## src/rtl/uart_boot_pkg.sv

```systemverilog
// Shared types and defaults for the UART boot loader.
package uart_boot_pkg;

    // Loader states: collecting bytes, writing a word, load finished.
    typedef enum logic [1:0] {
        RECV  = 2'd0,
        WRITE = 2'd1,
        DONE  = 2'd2
    } boot_state_e;

    // Receiver states for one 8N1 frame.
    typedef enum logic [1:0] {
        RX_IDLE  = 2'd0,
        RX_START = 2'd1,
        RX_DATA  = 2'd2,
        RX_STOP  = 2'd3
    } rx_state_e;

    localparam logic [31:0] END_WORD_DEFAULT = 32'h0000_0FFF;

endpackage

```

## src/rtl/uart_rx_byte.sv

```systemverilog
// 8N1 UART byte receiver: synchronizer, start-bit glitch rejection,
// LSB-first data sampling and stop-bit framing check.
//
// state    | meaning
// RX_IDLE  | waiting for a falling edge on the synchronized line
// RX_START | counting to mid start bit; high there means glitch
// RX_DATA  | sampling 8 data bits, one per bit period
// RX_STOP  | sampling stop bit; high -> byte valid, low -> frame error
module uart_rx_byte
    import uart_boot_pkg::*;
#(
    parameter int CLKS_PER_BIT = 10417
) (
    input  logic       clk_i,
    input  logic       rst_ni,
    input  logic       rx_i,
    output logic       rx_valid_o,
    output logic [7:0] rx_byte_o,
    output logic       rx_frame_err_o
);

    localparam int CNT_W = $clog2(CLKS_PER_BIT + 1);
    localparam logic [CNT_W-1:0] BIT_LOAD  = CNT_W'(CLKS_PER_BIT - 1);
    localparam logic [CNT_W-1:0] HALF_LOAD = CNT_W'(CLKS_PER_BIT / 2 - 1);

    logic             sync1_q, sync2_q, prev_q;
    rx_state_e        state_q, state_d;
    logic [CNT_W-1:0] cnt_q, cnt_d;
    logic [2:0]       bit_idx_q, bit_idx_d;
    logic [7:0]       shift_q, shift_d;
    logic             valid_q, valid_d;
    logic             ferr_q, ferr_d;

    // Frame sequencing; the bit timer is a down-counter sampled at zero.
    always_comb begin
        state_d   = state_q;
        cnt_d     = cnt_q;
        bit_idx_d = bit_idx_q;
        shift_d   = shift_q;
        valid_d   = 1'b0;
        ferr_d    = 1'b0;
        unique case (state_q)
            RX_IDLE: begin
                if (prev_q && !sync2_q) begin
                    state_d = RX_START;
                    cnt_d   = HALF_LOAD;
                end
            end
            RX_START: begin
                if (cnt_q == '0) begin
                    if (sync2_q) begin
                        state_d = RX_IDLE;
                    end else begin
                        state_d   = RX_DATA;
                        cnt_d     = BIT_LOAD;
                        bit_idx_d = 3'd0;
                    end
                end else begin
                    cnt_d = cnt_q - 1'b1;
                end
            end
            RX_DATA: begin
                if (cnt_q == '0) begin
                    shift_d   = {sync2_q, shift_q[7:1]};
                    cnt_d     = BIT_LOAD;
                    bit_idx_d = bit_idx_q + 3'd1;
                    if (bit_idx_q == 3'd7) state_d = RX_STOP;
                end else begin
                    cnt_d = cnt_q - 1'b1;
                end
            end
            RX_STOP: begin
                if (cnt_q == '0) begin
                    state_d = RX_IDLE;
                    if (sync2_q) valid_d = 1'b1;
                    else         ferr_d  = 1'b1;
                end else begin
                    cnt_d = cnt_q - 1'b1;
                end
            end
            default: state_d = RX_IDLE;
        endcase
    end

    // Synchronizer, edge-detect history and receiver registers.
    always_ff @(posedge clk_i or negedge rst_ni) begin
        if (!rst_ni) begin
            sync1_q   <= 1'b1;
            sync2_q   <= 1'b1;
            prev_q    <= 1'b1;
            state_q   <= RX_IDLE;
            cnt_q     <= '0;
            bit_idx_q <= 3'd0;
            shift_q   <= 8'h00;
            valid_q   <= 1'b0;
            ferr_q    <= 1'b0;
        end else begin
            sync1_q   <= rx_i;
            sync2_q   <= sync1_q;
            prev_q    <= sync2_q;
            state_q   <= state_d;
            cnt_q     <= cnt_d;
            bit_idx_q <= bit_idx_d;
            shift_q   <= shift_d;
            valid_q   <= valid_d;
            ferr_q    <= ferr_d;
        end
    end

    assign rx_valid_o     = valid_q;
    assign rx_byte_o      = shift_q;
    assign rx_frame_err_o = ferr_q;

endmodule

```

## src/rtl/uart_boot_ctrl.sv

```systemverilog
// Boot loader: assembles UART bytes into little-endian words, writes them
// to instruction memory over req/gnt and releases the core on END_WORD.
//
// state | meaning
// RECV  | collecting bytes 0..3 of the next word
// WRITE | request held until mem_gnt_i; new bytes go to the holding register
// DONE  | load finished, core released, UART ignored until reset
module uart_boot_ctrl
    import uart_boot_pkg::*;
#(
    parameter int                CLKS_PER_BIT = 10417,
    parameter int                ADDR_W       = 32,
    parameter logic [ADDR_W-1:0] BASE_ADDR    = '0,
    parameter int                MAX_WORDS    = 4096,
    parameter logic [31:0]       END_WORD     = END_WORD_DEFAULT
) (
    input  logic              clk_i,
    input  logic              rst_ni,
    input  logic              uart_rx_i,
    output logic              mem_req_o,
    output logic              mem_we_o,
    output logic [ADDR_W-1:0] mem_addr_o,
    output logic [31:0]       mem_wdata_o,
    input  logic              mem_gnt_i,
    output logic              core_rst_no,
    output logic              boot_done_o,
    output logic              frame_err_o,
    output logic              overrun_o,
    output logic [15:0]       word_cnt_o
);

    logic       rx_valid;
    logic [7:0] rx_byte;
    logic       rx_frame_err;

    uart_rx_byte #(.CLKS_PER_BIT(CLKS_PER_BIT)) u_rx (
        .clk_i          (clk_i),
        .rst_ni         (rst_ni),
        .rx_i           (uart_rx_i),
        .rx_valid_o     (rx_valid),
        .rx_byte_o      (rx_byte),
        .rx_frame_err_o (rx_frame_err)
    );

    boot_state_e       state_q, state_d;
    logic [31:0]       word_q, word_d;
    logic [1:0]        byte_idx_q, byte_idx_d;
    logic [7:0]        hold_q, hold_d;
    logic              hold_vld_q, hold_vld_d;
    logic              req_q, req_d;
    logic [ADDR_W-1:0] addr_q, addr_d;
    logic [31:0]       wdata_q, wdata_d;
    logic [15:0]       word_cnt_q, word_cnt_d;
    logic              done_q, done_d;
    logic              frame_err_q, frame_err_d;
    logic              overrun_q, overrun_d;

    logic              byte_vld;
    logic [7:0]        byte_in;
    logic [31:0]       word_full;

    // Loader next-state: byte assembly, write handshake, sticky flags.
    always_comb begin
        state_d     = state_q;
        word_d      = word_q;
        byte_idx_d  = byte_idx_q;
        hold_d      = hold_q;
        hold_vld_d  = hold_vld_q;
        req_d       = req_q;
        addr_d      = addr_q;
        wdata_d     = wdata_q;
        word_cnt_d  = word_cnt_q;
        overrun_d   = overrun_q;
        done_d      = (state_q == DONE);
        frame_err_d = frame_err_q | (rx_frame_err & (state_q != DONE));
        byte_vld    = 1'b0;
        byte_in     = rx_byte;
        word_full   = word_q;
        case (state_q)
            RECV: begin
                // A held byte is always older than one arriving now.
                if (hold_vld_q) begin
                    byte_vld   = 1'b1;
                    byte_in    = hold_q;
                    hold_vld_d = rx_valid;
                    if (rx_valid) hold_d = rx_byte;
                end else if (rx_valid) begin
                    byte_vld = 1'b1;
                end
                if (byte_vld) begin
                    word_full[{byte_idx_q, 3'b000} +: 8] = byte_in;
                    word_d     = word_full;
                    byte_idx_d = byte_idx_q + 2'd1;
                    if (byte_idx_q == 2'd3) begin
                        if (word_full == END_WORD) begin
                            state_d = DONE;
                        end else begin
                            state_d = WRITE;
                            req_d   = 1'b1;
                            wdata_d = word_full;
                            addr_d  = BASE_ADDR + ADDR_W'({word_cnt_q, 2'b00});
                        end
                    end
                end
            end
            WRITE: begin
                if (rx_valid) begin
                    if (hold_vld_q) begin
                        overrun_d = 1'b1;
                    end else begin
                        hold_vld_d = 1'b1;
                        hold_d     = rx_byte;
                    end
                end
                if (mem_gnt_i) begin
                    req_d      = 1'b0;
                    word_cnt_d = word_cnt_q + 16'd1;
                    state_d    = (word_cnt_q + 16'd1 == 16'(MAX_WORDS)) ? DONE : RECV;
                end
            end
            default: ;
        endcase
    end

    // Loader registers; every output comes straight from a flop.
    always_ff @(posedge clk_i or negedge rst_ni) begin
        if (!rst_ni) begin
            state_q     <= RECV;
            word_q      <= 32'h0;
            byte_idx_q  <= 2'd0;
            hold_q      <= 8'h00;
            hold_vld_q  <= 1'b0;
            req_q       <= 1'b0;
            addr_q      <= BASE_ADDR;
            wdata_q     <= 32'h0;
            word_cnt_q  <= 16'd0;
            done_q      <= 1'b0;
            frame_err_q <= 1'b0;
            overrun_q   <= 1'b0;
        end else begin
            state_q     <= state_d;
            word_q      <= word_d;
            byte_idx_q  <= byte_idx_d;
            hold_q      <= hold_d;
            hold_vld_q  <= hold_vld_d;
            req_q       <= req_d;
            addr_q      <= addr_d;
            wdata_q     <= wdata_d;
            word_cnt_q  <= word_cnt_d;
            done_q      <= done_d;
            frame_err_q <= frame_err_d;
            overrun_q   <= overrun_d;
        end
    end

    assign mem_req_o   = req_q;
    assign mem_we_o    = req_q;
    assign mem_addr_o  = addr_q;
    assign mem_wdata_o = wdata_q;
    assign core_rst_no = done_q;
    assign boot_done_o = done_q;
    assign frame_err_o = frame_err_q;
    assign overrun_o   = overrun_q;
    assign word_cnt_o  = word_cnt_q;

endmodule
```

## config.mk

```make
export PLATFORM = asap7
export DESIGN_NAME = uart_boot_ctrl
export DESIGN_NICKNAME = d
export VERILOG_FILES = /design/src/rtl/uart_boot_pkg.sv /design/src/rtl/uart_rx_byte.sv /design/src/rtl/uart_boot_ctrl.sv
export SDC_FILE = /design/constraint.sdc
export NUM_CORES = 1
export LEC_CHECK = 0
export BUFFER_PORTS_ARGS = -buffer_cell BUFx2_ASAP7_75t_R
export CELL_PAD_IN_SITES_DETAIL_PLACEMENT = 0
export CELL_PAD_IN_SITES_GLOBAL_PLACEMENT = 1
export CORE_UTILIZATION = 48
export CORNER = WC
export DETAILED_ROUTE_END_ITERATION = 6
export GPL_TIMING_DRIVEN = 0
export PLACE_DENSITY = 0.83
export SETUP_SLACK_MARGIN = 5.0
export SLEW_MARGIN = 20
export SYNTH_ARGS = -nofsm -noshare
export SYNTH_HDL_FRONTEND = slang
export SYNTH_SLANG_ARGS = --single-unit
```

## constraint.sdc

```tcl
# times in ps, capacitances in fF
create_clock -name clk_i -period 575 [get_ports clk_i]
set_input_delay 57.5 -clock clk_i [delete_from_list [all_inputs] [get_ports clk_i]]
set_output_delay 57.5 -clock clk_i [all_outputs]
set_load 3 [all_outputs]
```

## asap7_excerpts/config.mk

```make
# Some lines of asap7/config.mk
# A value set with ?= is a default, which the design's own settings replace.
export DONT_USE_CELLS          = *x1p*_ASAP7* *xp*_ASAP7*
export DONT_USE_CELLS          += SDF* ICG*
export IO_PLACER_H             ?= M4
export IO_PLACER_V             ?= M5
export PLACE_DENSITY ?= 0.60
export MIN_ROUTING_LAYER       ?= M2
export MIN_CLK_ROUTING_LAYER   ?= M4
export MAX_ROUTING_LAYER       ?= M7
```

## asap7_excerpts/tech.lef

```lef
# Some lines of asap7/lef/asap7_tech_1x_201209.lef
LAYER M1
  TYPE ROUTING ;
  DIRECTION VERTICAL ;
  PITCH 0.036 ;
  WIDTH 0.018 ;
END M1
LAYER M2
  TYPE ROUTING ;
  DIRECTION HORIZONTAL ;
  WIDTH 0.018 ;
  PITCH 0.045 0.036 ;
END M2
LAYER M3
  TYPE ROUTING ;
  DIRECTION VERTICAL ;
  PITCH 0.036 ;
  WIDTH 0.018 ;
END M3
LAYER M4
  TYPE ROUTING ;
  DIRECTION HORIZONTAL ;
  PITCH 0.048 ;
  WIDTH 0.024 ;
END M4
LAYER M5
  TYPE ROUTING ;
  DIRECTION VERTICAL ;
  PITCH 0.048 ;
  WIDTH 0.024 ;
END M5
LAYER M6
  TYPE ROUTING ;
  DIRECTION HORIZONTAL ;
  PITCH 0.064 ;
  WIDTH 0.032 ;
END M6
LAYER M7
  TYPE ROUTING ;
  DIRECTION VERTICAL ;
  PITCH 0.064 ;
  WIDTH 0.032 ;
  TYPE ROUTING ;
  DIRECTION VERTICAL ;
END M7
# Some lines of asap7/lef/asap7sc7p5t_28_R_1x_220121a.lef
SITE asap7sc7p5t
  CLASS CORE ;
  SIZE 0.054 BY 0.270 ;
END asap7sc7p5t
```

## asap7_excerpts/setRC.tcl

```tcl
# Some lines of asap7/setRC.tcl
# kohm/um and fF/um, for estimates until the routed wires are extracted.
set_layer_rc -layer M2 -resistance 4.62311E-02 -capacitance 1.84542E-01
set_layer_rc -layer M3 -resistance 3.63251E-02 -capacitance 1.53955E-01
set_layer_rc -layer M4 -resistance 2.03083E-02 -capacitance 1.89434E-01
set_layer_rc -layer M5 -resistance 1.93005E-02 -capacitance 1.71593E-01
set_layer_rc -layer M6 -resistance 1.18619E-02 -capacitance 1.76146E-01
set_layer_rc -layer M7 -resistance 1.25311E-02 -capacitance 1.47030E-01
set_wire_rc -signal -resistance 3.23151E-02 -capacitance 1.73323E-01
set_wire_rc -clock -resistance 5.13971E-02 -capacitance 1.44549E-01
```

## asap7_excerpts/cells.lib

```liberty
/* Parts of the Liberty data used for synthesis and timing (excerpt, values as in the source). It
   holds, for a selection of cell families, the type with the most instances after synthesis of run
   1. Some cells of the worst setup path after layout of run 1 are included. Delay tables are given
   for some arcs of that path, cut to the rows and columns near its slews and loads. All files have
   the units and conditions of the first. Everything else is left out. */
/* asap7/lib/NLDM/asap7sc7p5t_AO_RVT_SS_nldm_211120.lib.gz */
library (asap7sc7p5t_AO_RVT_SS_nldm_211120) {
  delay_model : table_lookup;
  capacitive_load_unit (1,ff);
  leakage_power_unit : "1pW";
  time_unit : "1ps";
  voltage_unit : "1V";
  nom_temperature : 100;
  nom_voltage : 0.63;
  operating_conditions (PVT_0P63V_100C) {
    process : 1;
    temperature : 100;
    voltage : 0.63;
  }
  lu_table_template (delay_template_7x7_x1) {
    variable_1 : input_net_transition;
    variable_2 : total_output_net_capacitance;
  }
  cell (AO21x1_ASAP7_75t_R) {
    area : 0.08748;
    leakage_power () {
      value : 1595.57;
    }
    pin (Y) {
      direction : output;
      function : "(A1 * A2) + (B)";
      max_capacitance : 46.08;
    }
    pin (A1) {
      direction : input;
      capacitance : 0.514506;
    }
    pin (A2) {
      direction : input;
      capacitance : 0.528252;
    }
    pin (B) {
      direction : input;
      capacitance : 0.529141;
    }
  }
  cell (AOI21x1_ASAP7_75t_R) {
    area : 0.11664;
    pin (Y) {
      direction : output;
      function : "(!A1 * !B) + (!A2 * !B)";
      max_capacitance : 23.04;
      timing () {
        related_pin : "A2";
        timing_sense : negative_unate;
        timing_type : combinational;
        cell_rise (delay_template_7x7_x1) {
          index_1 ("10, 20, 40");
          index_2 ("0.72, 1.44, 2.88");
          values ( \
            "16.2542, 20.8773, 30.0598", \
            "18.8221, 23.4439, 32.6812", \
            "22.8421, 28.1972, 37.7186" \
          );
        }
      }
    }
    pin (A1) {
      direction : input;
      capacitance : 1.02945;
    }
    pin (A2) {
      direction : input;
      capacitance : 0.885352;
    }
    pin (B) {
      direction : input;
      capacitance : 1.06635;
    }
  }
}
/* asap7/lib/NLDM/asap7sc7p5t_INVBUF_RVT_SS_nldm_220122.lib.gz */
library (asap7sc7p5t_INVBUF_RVT_SS_nldm_211120) {
  lu_table_template (delay_template_7x7_x1) {
    variable_1 : input_net_transition;
    variable_2 : total_output_net_capacitance;
  }
  cell (BUFx4f_ASAP7_75t_R) {
    area : 0.11664;
    pin (Y) {
      direction : output;
      function : "A";
      max_capacitance : 184.32;
      timing () {
        related_pin : "A";
        timing_sense : positive_unate;
        timing_type : combinational;
        cell_fall (delay_template_7x7_x1) {
          index_1 ("20, 40, 80, 160");
          index_2 ("5.76, 11.52, 23.04");
          values ( \
            "36.0107, 43.8242, 58.2815", \
            "42.9951, 50.8029, 65.0973", \
            "53.7715, 61.8424, 76.4233", \
            "67.9813, 76.5821, 91.3971" \
          );
        }
      }
    }
    pin (A) {
      direction : input;
      capacitance : 0.948612;
    }
  }
  cell (INVx1_ASAP7_75t_R) {
    area : 0.04374;
    leakage_power () {
      value : 707.158;
    }
    pin (Y) {
      direction : output;
      function : "!A";
      max_capacitance : 46.08;
    }
    pin (A) {
      direction : input;
      capacitance : 0.578766;
    }
  }
}
/* asap7/lib/NLDM/asap7sc7p5t_SEQ_RVT_SS_nldm_220123.lib */
library (asap7sc7p5t_SEQ_RVT_SS_nldm_220123) {
  cell (DFFASRHQNx1_ASAP7_75t_R) {
    area : 0.37908;
    leakage_power () {
      value : 4004.39;
    }
    pin (QN) {
      direction : output;
      function : "IQN";
      max_capacitance : 46.08;
    }
    pin (CLK) {
      direction : input;
      capacitance : 0.433982;
    }
    pin (D) {
      direction : input;
      capacitance : 0.527811;
    }
    pin (RESETN) {
      direction : input;
      capacitance : 0.704025;
    }
    pin (SETN) {
      direction : input;
      capacitance : 1.02641;
    }
    ff (IQN,IQNN) {
      clear : "!SETN";
      clocked_on : "CLK";
      next_state : "!D";
      preset : "!RESETN";
    }
  }
}
/* asap7/lib/NLDM/asap7sc7p5t_SIMPLE_RVT_SS_nldm_211120.lib.gz */
library (asap7sc7p5t_SIMPLE_RVT_SS_nldm_211120) {
  lu_table_template (delay_template_7x7_x1) {
    variable_1 : input_net_transition;
    variable_2 : total_output_net_capacitance;
  }
  cell (AND2x2_ASAP7_75t_R) {
    area : 0.08748;
    leakage_power () {
      value : 2258.46;
    }
    pin (Y) {
      direction : output;
      function : "(A * B)";
      max_capacitance : 92.16;
    }
    pin (A) {
      direction : input;
      capacitance : 0.447496;
    }
    pin (B) {
      direction : input;
      capacitance : 0.490388;
    }
  }
  cell (AND2x4_ASAP7_75t_R) {
    area : 0.1458;
    pin (Y) {
      direction : output;
      function : "(A * B)";
      max_capacitance : 184.32;
      timing () {
        related_pin : "A";
        timing_sense : positive_unate;
        timing_type : combinational;
        cell_fall (delay_template_7x7_x1) {
          index_1 ("5, 10, 20");
          index_2 ("2.88, 5.76");
          values ( \
            "28.6154, 33.2683", \
            "30.2668, 34.9419", \
            "33.8165, 38.4801" \
          );
        }
      }
    }
    pin (A) {
      direction : input;
      capacitance : 0.952813;
    }
    pin (B) {
      direction : input;
      capacitance : 0.914873;
    }
  }
  cell (NAND3x2_ASAP7_75t_R) {
    area : 0.2916;
    pin (Y) {
      direction : output;
      function : "(!A) + (!B) + (!C)";
      max_capacitance : 92.16;
      timing () {
        related_pin : "C";
        timing_sense : negative_unate;
        timing_type : combinational;
        cell_rise (delay_template_7x7_x1) {
          index_1 ("20, 40");
          index_2 ("5.76, 11.52");
          values ( \
            "40.5525, 59.4762", \
            "48.002, 66.903" \
          );
        }
      }
    }
    pin (A) {
      direction : input;
      capacitance : 2.46724;
    }
    pin (B) {
      direction : input;
      capacitance : 2.40927;
    }
    pin (C) {
      direction : input;
      capacitance : 2.20627;
    }
  }
}
```

## Word level (Yosys, flattened, before mapping)

Index checks and enable logic that the tools add are counted.

| cells by class | value |
|---|---|
| shift operators | 2 |
| reductions and logical operators | 19 |
| bitwise logic cells | 3 |
| eq/ne operators | 25 |
| muxes and demuxes | 47 |
| add/sub/neg operators | 5 |

Operators by type and width:

| cell | number |
|---|---|
| 14-bit two-way mux | 5 |
| 14-bit one-hot mux with 4 select lines | 1 |
| 8-bit two-way mux | 5 |
| 32-bit bitwise mux | 1 |
| 32-bit by 12-bit == test with 1-bit output (second input constant) | 1 |
| 8-bit by 7-bit variable shift with 32-bit output (first input constant) | 1 |
| 8-bit by 7-bit indexed part select with 32-bit output | 1 |
| 2-bit two-way mux | 11 |
| 16-bit by 1-bit adder with 16-bit output (second input constant) | 1 |
| 16-bit by 13-bit == test with 1-bit output (second input constant) | 1 |
| 2-bit inequality test (second input constant) | 8 |
| 8-bit one-hot mux with 2 select lines | 1 |
| 4-bit AND reduction | 4 |
| 1-bit two-way mux | 15 |
| 14-bit logical NOT | 1 |
| 2-bit by 1-bit inequality test with 1-bit output (second input constant) | 7 |
| 14-bit by 1-bit subtractor with 14-bit output (second input constant) | 1 |
| 5-bit AND reduction | 2 |
| 3-bit two-way mux | 3 |
| 2-bit == test (second input constant) | 4 |
| 2-bit one-hot mux with 4 select lines | 1 |
| 2-bit AND reduction | 4 |
| 5-bit negator with 7-bit output | 1 |
| 3-bit one-hot mux with 2 select lines | 1 |
| other kinds (15) | 20 |

| storage, ports and cells | value |
|---|---|
| output and inout port bits | 86 |
| logic and storage cells | 122 |
| register bits after elaboration | 145 |

## Longest topological paths before layout

Gate-level depths: netlist of run 1.

| depth | value |
|---|---|
| depth in word-level cells | 9 |
| mapped depth | 10 |

## Hierarchy

From an unflattened synthesis of run 1, not the netlist that was laid out.

| unflattened totals | value |
|---|---|
| cell total of the unflattened synthesis | 811 |
| area total of the unflattened synthesis | 114.643 sq um |

By module, submodules not included:

| module | instances | sequential area each (sq um) | area each (sq um) | cells each |
|---|---|---|---|---|
| uart_boot_ctrl | 1 | 42.836 | 87.976 | 628 |
| uart_rx_byte | 1 | 12.131 | 26.667 | 183 |

## Worst setup path before layout of run 1

Ideal clock, no wire load.

| timing | value |
|---|---|
| path kind | register -> register |
| from | reg hold_vld_q |
| to | reg addr_q[16], in the netlist mem_addr_o[16] |
| arrival time | 519.5 ps |
| data required time | 540.5 ps |
| stages on the path, launching flop included | 10 |
| path slack | 21.0 ps |
| path buffers | 1 |
| library setup time | 34.5 ps |
| cell sequence | DFFASRHQNx1 INVx1 AO21x1 AO21x1 AND4x1 AND5x1 NAND3x2 NAND2x2 BUFx6f OA21x2 |

| on the way | value |
|---|---|
| word-level cells in the longest chain between the ends | 7 |

Ends and longest elaborated chain:

| what | RTL line | RTL |
|---|---|---|
| start, declared | uart_boot_ctrl.sv:49 | `logic hold_vld_q, hold_vld_d;` |
| start signal, assigned | uart_boot_ctrl.sv:145 | `hold_vld_q <= hold_vld_d;` |
| 8-bit two-way mux | n/a |  |
| 8-bit two-way mux | uart_boot_ctrl.sv:79 | `case (state_q)` |
| 8-bit by 7-bit indexed part select with 32-bit output | uart_boot_ctrl.sv:91 | `word_full[{byte_idx_q, 3'b000} +: 8] = byte_in;` |
| 32-bit bitwise mux | uart_boot_ctrl.sv:91 |  |
| 32-bit by 12-bit == test with 1-bit output | uart_boot_ctrl.sv:95 | `if (word_full == END_WORD) begin` |
| 1-bit NOT (no source line) | n/a |  |
| 4-bit AND reduction (no source line) * | n/a |  |
| end signal, assigned | uart_boot_ctrl.sv:147 | `addr_q <= addr_d;` |
| end, declared | uart_boot_ctrl.sv:51 | `logic [ADDR_W-1:0] addr_q, addr_d;` |

Every way passes the cells marked *; elsewhere a longest branch is shown, timed or not. The select of a mux whose other input is x is not followed.
A chain may end at the register's enable or synchronous reset.

## Final worst setup path of run 1

| timing | value |
|---|---|
| from | reg hold_vld_q |
| to | reg wdata_q[20], in the netlist mem_wdata_o[20] |

| on the way | value |
|---|---|
| word-level cells in the longest chain between the ends | 7 |

Ends and longest elaborated chain:

| what | RTL line | RTL |
|---|---|---|
| 8-bit two-way mux | n/a |  |
| 8-bit two-way mux | uart_boot_ctrl.sv:79 |  |
| 8-bit by 7-bit indexed part select with 32-bit output | uart_boot_ctrl.sv:91 |  |
| 32-bit bitwise mux | uart_boot_ctrl.sv:91 |  |
| 32-bit by 12-bit == test with 1-bit output | uart_boot_ctrl.sv:95 |  |
| 1-bit NOT (no source line) | n/a |  |
| 4-bit AND reduction (no source line) | n/a |  |
| end signal, assigned | uart_boot_ctrl.sv:148 | `wdata_q <= wdata_d;` |
| end, declared | uart_boot_ctrl.sv:52 | `logic [31:0] wdata_q, wdata_d;` |

Parallel ways exist; a longest one is shown, timed or not. The select of a mux whose other input is x is not followed.

## Cells and area after synthesis of run 1, for the excerpt's cell types

Cells by type:

| cell type | number | total area (sq um) |
|---|---|---|
| DFFASRHQNx1 | 145 | 54.967 |
| INVx1 | 97 | 4.243 |
| AO21x1 | 75 | 6.561 |
| AND2x2 | 67 | 5.861 |
| AOI21x1 | 57 | 6.648 |
| NAND3x2 | 1 | 0.292 |
| AND2x4 | 1 | 0.146 |
| BUFx4f | 1 | 0.117 |
| types not in the excerpt (27) | 282 | 28.052 |
| all cells | 726 | 106.886 |

## Cell delays on the worst setup path of the routed design of run 1

Loads are pin plus wire capacitance. Wire resistance can move a delay away from a plain table lookup.

| launch | value |
|---|---|
| path kind | register -> register |
| launch clock arrival | 121.3 ps |

Arcs:

| cell type | timing arc | transitions | wire delay to the input (ps) | slew at the input (ps) | output load (fF) | arc delay (ps) | arrival at the output (ps) |
|---|---|---|---|---|---|---|---|
| DFFASRHQNx1 | CLK -> QN | rise -> fall | 0.0 | 21.3 | 4.25 | 119.4 | 240.7 |
| BUFx6f | A -> Y | fall -> fall | 0.3 | 75.8 | 4.30 | 46.3 | 287.3 |
| AND2x4 | A -> Y | fall -> fall | 0.8 | 17.8 | 0.58 | 29.3 | 317.5 |
| AO21x2 | B -> Y | fall -> fall | 0.0 | 11.4 | 5.42 | 52.3 | 369.8 |
| AND2x2 | B -> Y | fall -> fall | 1.4 | 39.6 | 0.58 | 38.0 | 409.2 |
| AO21x2 | B -> Y | fall -> fall | 0.0 | 11.5 | 3.28 | 46.5 | 455.7 |
| AND5x2 | C -> Y | fall -> fall | 0.5 | 27.6 | 2.42 | 48.7 | 504.9 |
| NAND3x2 | C -> Y | fall -> rise | 0.3 | 21.6 | 6.73 | 43.8 | 549.0 |
| NAND2x2 | B -> Y | rise -> fall | 1.5 | 68.3 | 9.35 | 46.9 | 597.4 |
| BUFx4f | A -> Y | fall -> fall | 0.6 | 61.6 | 9.87 | 53.3 | 651.3 |
| AOI21x1 | A2 -> Y | fall -> rise | 2.7 | 36.6 | 0.75 | 22.4 | 676.4 |

| end of the path | value |
|---|---|
| arrival time | 676.4 ps |
| data required time | 663.7 ps |
| path slack | -12.8 ps |

==> flow_summary.ini, run 1 <==
[logic_synthesis]
synth_cell_type_count = 35
synth_largest_type_area_fraction = 0.514
netlist_area_um2 = 107
async_reset_ff_frac = 1.00
synth_area_leader_cell = DFFASRHQNx1
synth_area_per_inst_um2 = 0.147
syn_inst = 726
synthFlopType = DFFASRHQNx1
yosys_warning_count = 1
synth.most_common_cell = DFFASRHQNx1
post_synth_most_frequent_cells = 145 x DFFASRHQNx1, 97 x INVx1, 75 x AO21x1, 67 x AND2x2, 58 x OA21x2
synth_area_leaders = DFFASRHQNx1 51%, AOI21x1 6.2%, AO21x1 6.1%, OA21x2 5.5%, AND2x2 5.5%
synth.yosys.seq_area_share = 0.514
synth_register_bits = 145

[cells_and_area]
multi_input_comb_area_um2 = 44.1
drive_above_1_share = 0.362
antenna_diode_instance_count = 0
nets = 1013
filler_cell_count = 1210
final-seq-area_um2 = 55.0
synthToLayoutAreaGrowth_pct = 23.1

[clock_tree]
number_of_buffers_added_by_the_clock_tree_synthesis_step = 17
clkTransAtPathRegs_ps = 21
tritoncts = done
cts.sink_count = 145
max-clock-path-buffers = 2
root_buffer = BUFx4
cts-htree-levels = 4
insertion_delay_ps = 123

[power]
p_total_mw = 0.506
leakage_power_of_the_design_nw = 1680
ir_worst_vdd_mv = 1.51
p_per_area_nw_per_um2 = 3840

[sta]
worst_case_headroom_to_the_max_slew_limit = 0.610
finalSetupViolCount = 42
final_min_period_over_clock_period = 1.02
setup_total_negative_slack_ps = -406
report.final.hold_viol_count = 0
tightest_slew_ps = 125
period_minus_slack_ps = 588
final_max_tran_viols = 0
max_clock_freq_mhz = 1700
finalClockSkew_ps = 8.08
grt_setup_unrepaired = yes
layout_setup_ws_ps = -12.8

[floorplan]
initial_cell_density_of_the_core = 0.494
core_region_area_um2 = 217
die_x_um = 16.9
rows = 54
die_h_um = 16.9
pin_count = 90
die_area_um2 = 286

[drt]
detailedRoute.firstPassIterationCount = 4
drt_drc_violations_left = 0
detail_route.iter0.violations = 138
wl_m3_um = 1020
route.final.wire_length_um = 2020
detail_route.wirelength.m2_um = 793
detail-route-antenna-nets = 0
routed_m4_length_um = 146
post_drt_wl_per_cell_um = 1.79
number_of_vias_in_the_routed_layout = 7188
route.detailed.vias_per_inst = 6.37

[place]
dp.final_hpwl_um = 1480
place_worst_setup_slack_ps = -45.7
gp_congestion = 0.564
portBuffers = 73

[setup_path]
setup.reg_to_reg.worst_slack_ps = -13
worst-setup-path-type = reg -> reg
worstSetupEndpointType = flip-flop
r2r_start = hold_vld_q
critical_path.startpoint_type = flip-flop
reg2reg_to = mem_wdata_o[20]
timing.reg2reg.worst_path_depth = 10
worst_path_largest_cell_delay_ps = 119
cpMostUsedCell = AO21x2
crit_chain = BUFx6f, AND2x4, AO21x2, AND2x2, AO21x2, AND5x2, NAND3x2, NAND2x2, BUFx4f, AOI21x1
critPathArrivalTime_ps = 676
cp_slowest_cell = DFFASRHQNx1
path_max_fanout = 10
crit_required_ps = 664

[run]
maxCapViolations = 0

[grt]
grt_max_degree = 53
grt_pass1_wl_um = 3270
grt_usage = 0.0879
globalRoute.totalOverflow = 0
via_count_of_the_first_global_routing_pass = 6635

[outcome]
failing_checks = setup timing
status = complete, but fails checks

[min_path]
min-delay-path-class = in -> async
==> registers in the layout, summed over array words and instances (netlist names) <==
register,cells
u_rx.sync2_q,1
state_q,2
hold_vld_q,1
u_rx.bit_idx_q,3
hold_q,8
u_rx.rx_byte_o,8
u_rx.sync1_q,1
byte_idx_q,2
boot_done_o,1
word_cnt_o,16
u_rx.rx_valid_o,1
u_rx.prev_q,1
mem_wdata_o,32
word_q,32
overrun_o,1
frame_err_o,1
mem_addr_o,16
mem_req_o,1
u_rx.state_q,2
u_rx.cnt_q,14
u_rx.rx_frame_err_o,1
==> worst max path at each step <==
| stage | start | depth (start not counted) | slack, ps | end |
|---|---|---|---|---|
| 4_1_cts | hold_vld_q | 10 | -14 | mem_addr_o[14] |
| 6_report | hold_vld_q | 10 | -13 | mem_wdata_o[20] |
| 3_5_place_dp | hold_vld_q | 9 | -46 | mem_addr_o[16] |
| 5_1_grt | hold_vld_q | 11 | -30 | mem_wdata_o[20] |
| 3_3_place_gp | rst_ni | 1 | -69 | u_rx.sync1_q |
| 2_1_floorplan | hold_vld_q | 9 | 21 | mem_addr_o[16] |
==> worst max-delay path: cells and delay by family, from the launching register on <==
family                 cells  cell delay (ps)
buffers and inverters      2              100
and+or+nand+nor            5              207
AOI/OAI and AO/OA          3              121
DFF                        1              119
==> metrics by stage <==
stage	util	area (um^2)	std cells	hold slack, ps
after global routing	0.608	132	1129	3.11
final	0.608	132	1129	8.61
after global placement	0.565	122	1066	64.2
after detailed placement	0.571	124	1069	63.1
after floorplan	-	114	885	14.7
after CTS	0.606	131	1126	7.82
==> where the power goes <==
group	internal [mW]	switching, mW
Combinational	0.0471	0.0593
Sequential	0.169	0.0155
Clock	0.124	0.0890
Total	0.340	0.164
==> layer usage <==
metal / vias up / share of wire / GRT usage
M2: 4005 / 0.39 / 0.207
M1: 2781 / - / -
M6: 0 / 0 / 0
M5: 0 / 0.028 / 0.0238
M4: 73 / 0.072 / 0.0220
M7: - / 0 / 0
M3: 329 / 0.51 / 0.178
==> cell families after synthesis <==
kind of cell	share of synthesized area
xor+xnor	0.0210
simple gates	0.152
fa+ha+maj	0.00123
buf+inv	0.0797
other cells	0.000818
compound gates	0.231
flops	0.514
==> cells in the final DEF (no fill, tap or decap), types with 2 or more instances in the layout <==
master | netlist | routed
AOI22x1 | 5 | 5
AO22x1 | 2 | 2
NOR2x1 | 6 | 6
BUFx3 | 7 | 11
AND5x2 | 0 | 2
OA211x2 | 4 | 4
BUFx2 | 39 | 135
AND3x1 | 28 | 27
BUFx24 | 0 | 2
AO21x2 | 1 | 12
NAND2x1 | 28 | 28
OR4x1 | 6 | 6
OR2x2 | 15 | 15
AND2x4 | 1 | 3
DFFASRHQNx1 | 145 | 145
OR3x1 | 13 | 13
INVx2 | 2 | 4
TIEHIx1 | 1 | 145
AND2x2 | 67 | 66
OA21x2 | 58 | 58
AOI21x1 | 57 | 57
INVx3 | 0 | 6
AO32x1 | 5 | 5
BUFx6f | 4 | 6
BUFx10 | 0 | 18
INVx1 | 97 | 95
BUFx8 | 0 | 3
AND4x2 | 0 | 2
XNOR2x2 | 13 | 13
TIELOx1 | 1 | 16
AO21x1 | 75 | 64
OAI21x1 | 28 | 28
AND4x1 | 8 | 6
==> area by class of cell <==
class                      count  area share
buffer                        51      0.0316
clock buffer                  23      0.0325
clock inverter                 8     0.00477
inverter                      99      0.0334
multi-input combinational    430       0.335
sequential                   145       0.418
tap                          108      0.0239
tie                          161      0.0535
timing repair buffer         104      0.0674
==> repair_timing <==
action | 4_1_cts | 5_1_grt
hold endpoints to repair | 58 | 0
setup endpoints to repair | 53 | 60
setup buffers | 16 | 3
pin swaps | 7 | 1
resized for setup | 26 | 1
hold buffers | 6 | 0
cloned | 4 | 0
Note: power is estimated with default switching activity, not from simulation.
==> inputs of run 2 (changes only) <==
- CELL_PAD_IN_SITES_DETAIL_PLACEMENT: 0 -> unset
- CELL_PAD_IN_SITES_GLOBAL_PLACEMENT: 1 -> unset
- CORE_UTILIZATION: 48 -> 59
==> run 2 against run 1 <==
The flow still finishes with violations (setup timing). Clock skew grew 0.82 ps. Design area grew 0.90%. Register-to-register slack lost 4 ps. Sequential share of layout area shrank 0.37 points. Largest power group unchanged.
==> flow_summary.ini, run 2 (synthesized netlist as in run 1, its figures left out) <==
[sta]
period_minus_slack_ps = 592
report.final.hold_viol_count = 0
final_max_tran_viols = 0
max_clock_freq_mhz = 1690
worst_case_headroom_to_the_max_slew_limit = 0.619
tightest_slew_ps = 122
final_min_period_over_clock_period = 1.03
finalClockSkew_ps = 8.91
layout_setup_ws_ps = -16.9
grt_setup_unrepaired = yes
finalSetupViolCount = 50

[place]
dp.final_hpwl_um = 1430
numPlacedInstances = 1058
gp_congestion = 0.556
portBuffers = 73
place_worst_setup_slack_ps = -49.1

[floorplan]
pin_count = 90
rows = 49
core_region_area_um2 = 177
initial_cell_density_of_the_core = 0.603
die_area_um2 = 239
die_h_um = 15.5
die_x_um = 15.5

[drt]
routed_m4_length_um = 166
post_drt_wl_per_cell_um = 1.77
detail_route.wirelength.m2_um = 737
detailedRoute.firstPassIterationCount = 4
route.detailed.vias_per_inst = 6.60
detail_route.iter0.violations = 152
detail-route-antenna-nets = 0
wl_m3_um = 1050
drt_drc_violations_left = 0
route.final.wire_length_um = 2000
number_of_vias_in_the_routed_layout = 7442
topRoutingLayerUsed = M5

[grt]
globalRoute.totalOverflow = 0
grt_max_degree = 58
grt_usage = 0.103
grt_pass1_wl_um = 3270
via_count_of_the_first_global_routing_pass = 6822

[power]
ir_worst_vdd_mv = 2.13
leakage_power_of_the_design_nw = 1730
p_per_area_nw_per_um2 = 3920

[setup_path]
critical_path.startpoint_type = flip-flop
worst-setup-path-type = reg -> reg
critPathArrivalTime_ps = 680
r2r_start = hold_vld_q
setup.reg_to_reg.worst_slack_ps = -17
timing.reg2reg.worst_path_depth = 11
path_max_fanout = 6
worstSetupEndpointType = flip-flop
setup.worst_path.start = hold_vld_q
reg2reg_to = mem_wdata_o[30]
crit_required_ps = 663

[clock_tree]
max-clock-path-buffers = 2
number_of_buffers_added_by_the_clock_tree_synthesis_step = 17
insertion_delay_ps = 124
clkTransAtPathRegs_ps = 23
tritoncts = done
cts-htree-levels = 4
root_buffer = BUFx4
cts.sink_count = 145

[cells_and_area]
drive_above_1_share = 0.368
finalNonFillerCells = 1128
antenna_diode_instance_count = 0
finish.utilization = 0.749
nets = 1021
most-common-layout-cells = 145 x DFFASRHQNx1, 145 x TIEHIx1, 139 x BUFx2, 94 x INVx1, 66 x AND2x2
synthToLayoutAreaGrowth_pct = 24.2

[min_path]
min-delay-path-class = in -> async

[run]
maxCapViolations = 0

[outcome]
status = complete, but fails checks
failing_checks = setup timing
==> run 2: routing by layer <==
metal | vias to the layer above | track usage
M1 | 2799 | -
M2 | 4113 | 0.242
M3 | 456 | 0.214
M4 | 74 | 0.0227
M5 | 0 | 0.0259
M6 | 0 | 0
M7 | - | 0
==> run 2: per-stage QoR <==
step	area [um^2]	setup TNS (ps)	total power, mW	hold slack (ps)
after floorplan	114	0	0.268	14.7
after global placement	122	-1481	0.288	64.3
after detailed placement	123	-1552	0.291	64.4
after CTS	131	-95.5	0.521	7.84
after global routing	133	-835	0.537	3.16
final	133	-485	0.521	4.67
==> run 2: layout make-up <==
type                    count  area, um^2
flip-flops and latches    145        55.0
well taps                  98        2.86
tie cells                 161        7.04
repair buffers            114        9.80
multi-input cells         430        44.1
clock inverters             9       0.802
plain buffers              49        4.18
inverters                  99        4.40
clock buffers              23        4.56
fillers                   894        44.5
==> run 2: critical path, cell delays in order, from the launching register on <==
cell	delay (ps)
DFFASRHQNx1	121
BUFx6f	46
AND2x4	29
AO21x2	55
AOI21x1	27
AND4x1	53
AND5x2	68
NAND3x2	28
BUFx6f	35
BUFx6f	28
AND2x4	34
OAI21x1	23
==> run 2: where the power goes <==
part | internal, mW | total [mW] | switching, mW | leakage (nW)
combinational | 0.0460 | 0.108 | 0.0605 | 1340
clock | 0.135 | 0.228 | 0.0933 | 107
sequential | 0.169 | 0.185 | 0.0150 | 283
total | 0.350 | 0.521 | 0.169 | 1730
==> run 2: worst max-delay path by stage <==
stage	end	slack [ps]	cells past startpoint
2_1_floorplan	mem_addr_o[16]	21	9
3_3_place_gp	u_rx.sync1_q	-60	1
3_5_place_dp	mem_addr_o[13]	-49	9
4_1_cts	mem_addr_o[15]	-7	10
5_1_grt	mem_wdata_o[30]	-22	11
6_report	mem_wdata_o[30]	-17	11
==> run 2: what timing repair did <==
action                     CTS  global route
cloned                       2             2
hold buffers                 6             0
setup buffers               21             9
setup endpoints to repair   52            56
hold endpoints to repair    53             0
pin swaps                    9            11
==> inputs of run 3 (changes only) <==
- CTS_CLUSTER_DIAMETER: unset -> 50
- RECOVER_POWER: unset -> 50
==> run 3 against run 2 <==
The flow finishes with violations (slew limit, setup timing). First-iteration DRC count rose by 28%. Design area fell by 0.59%. Hold slack improved by 8.1 ps. Highest routed layer unchanged.
==> flow_summary.ini, run 3 (synthesized netlist as in run 1, its figures left out) <==
[min_path]
holdCritStartpoint = uart_rx_i
timing.hold.worst_path_depth = 4
hold_path_end = u_rx.sync1_q
min-delay-path-class = in -> reg

[run]
maxCapViolations = 0

[setup_path]
critPathArrivalTime_ps = 680
crit_required_ps = 662
worstSetupEndpointType = flip-flop
setup.reg_to_reg.worst_slack_ps = -17
worst-setup-path-type = reg -> reg
path_max_fanout = 6
timing.reg2reg.worst_path_depth = 11
reg2reg_to = mem_wdata_o[30]
critical_path.startpoint_type = flip-flop
r2r_start = hold_vld_q

[drt]
detail_route.iter0.violations = 194
detail_route.wirelength.m2_um = 733
route.detailed.vias_per_inst = 6.59
wl_m3_um = 1050
drt_drc_violations_left = 0
detailedRoute.firstPassIterationCount = 4
route.final.wire_length_um = 2000
number_of_vias_in_the_routed_layout = 7431
post_drt_wl_per_cell_um = 1.78
detail-route-antenna-nets = 0
routed_m4_length_um = 165

[floorplan]
core_region_area_um2 = 177
pin_count = 90
initial_cell_density_of_the_core = 0.603
die_h_um = 15.5
die_x_um = 15.5
die_area_um2 = 239
rows = 49

[place]
gp_congestion = 0.556
dp.final_hpwl_um = 1430
portBuffers = 73

[sta]
finalClockSkew_ps = 9.22
max_clock_freq_mhz = 1690
setup_total_negative_slack_ps = -503
final_min_period_over_clock_period = 1.03
timing.hold.ws_ps = 12.8
finalSetupViolCount = 50
period_minus_slack_ps = 592
tightest_slew_ps = 385
grt_setup_unrepaired = yes
report.final.hold_viol_count = 0
layout_setup_ws_ps = -17.4
final_max_tran_viols = 111
worst_case_headroom_to_the_max_slew_limit = -0.205

[power]
power.share.switching = 0.325
total_switching_power_mw = 0.169
p_clk_frac = 0.439
p_per_area_nw_per_um2 = 3940
power.internal_mw = 0.349
ir_worst_vdd_mv = 2.12
p_seq_frac = 0.356
power.combinational.fraction = 0.205
leakage_power_of_the_design_nw = 1710

[grt]
via_count_of_the_first_global_routing_pass = 6822
grt_pass1_wl_um = 3270
grt_usage = 0.103
grt_max_degree = 58
globalRoute.totalOverflow = 0

[cells_and_area]
most-common-layout-cells = 145 x DFFASRHQNx1, 145 x TIEHIx1, 142 x BUFx2, 94 x INVx1, 66 x AND2x2
finish.utilization = 0.745
antenna_diode_instance_count = 0
synthToLayoutAreaGrowth_pct = 23.4
multi_input_comb_area_um2 = 44.1
final-seq-area_um2 = 55.0
filler_cell_count = 901
nets = 1021
drive_above_1_share = 0.368

[clock_tree]
cts-htree-levels = 4
tritoncts = done
root_buffer = BUFx4
max-clock-path-buffers = 2
insertion_delay_ps = 125
clkTransAtPathRegs_ps = 23
number_of_buffers_added_by_the_clock_tree_synthesis_step = 17
cts.sink_count = 145

[outcome]
failing_checks = slew limit, setup timing
status = complete, but fails checks
[run 3: power groups by stage]
| stage | clock (mW) | combinational (mW) | sequential [mW] |
|---|---|---|---|
| 3_5_place_dp | 0 | 0.101 | 0.190 |
| 5_1_grt | 0.237 | 0.112 | 0.186 |
| 6_report | 0.228 | 0.106 | 0.185 |
| 3_3_place_gp | 0 | 0.0975 | 0.190 |
| 4_1_cts | 0.230 | 0.106 | 0.185 |
| 2_1_floorplan | 0 | 0.0800 | 0.188 |
[run 3: area by class of cell]
class / instances / area share
Clock buffer: 23 / 0.0346
Buffer: 49 / 0.0317
Multi-Input combinational cell: 430 / 0.334
Inverter: 99 / 0.0334
Sequential cell: 145 / 0.417
Tap cell: 98 / 0.0217
Tie cell: 161 / 0.0534
Timing Repair Buffer: 114 / 0.0683
Clock inverter: 9 / 0.00608
[run 3: how the worst max path moves through the flow]
stage	start	end	cells past startpoint
floorplan	hold_vld_q	mem_addr_o[16]	9
global placement	rst_ni	u_rx.sync1_q	1
detailed placement	hold_vld_q	mem_addr_o[13]	9
CTS	hold_vld_q	mem_addr_o[15]	10
global route	hold_vld_q	mem_wdata_o[30]	11
finish	hold_vld_q	mem_wdata_o[30]	11
[run 3: worst max-delay path: stages, from the launching register on]
cell         delay (ps)
DFFASRHQNx1         121
BUFx6f               46
AND2x4               29
AO21x2               55
AOI21x1              27
AND4x1               53
AND5x2               68
NAND3x2              28
BUFx6f               35
BUFx6f               28
AND2x4               35
OAI21x1              22
[run 3: stage by stage]
step           area, um^2  setup slack (ps)  power (mW)  cells
2_1_floorplan         114              21.0       0.268    885
3_3_place_gp          122             -59.7       0.288   1056
3_5_place_dp          123             -49.1       0.291   1058
4_1_cts               131             -6.59       0.521   1119
5_1_grt               132             -22.4       0.535   1128
6_report              132             -17.4       0.519   1128
[run 3: timing repair]
item                       4_1_cts  5_1_grt
hold endpoints to repair        53        0
gates cloned                     2        2
setup endpoints to repair       52       56
setup buffers                   21        9
hold buffers                     6        0
pin swaps                        9       11
[run 3: metal layers]
layer,share of wire,vias up,GRT usage
M2,0.37,4122,0.242
M3,0.53,440,0.214
M5,0.025,0,0.0259
M1,-,2799,-
M6,0,0,0
M4,0.082,70,0.0227
M7,0,-,0
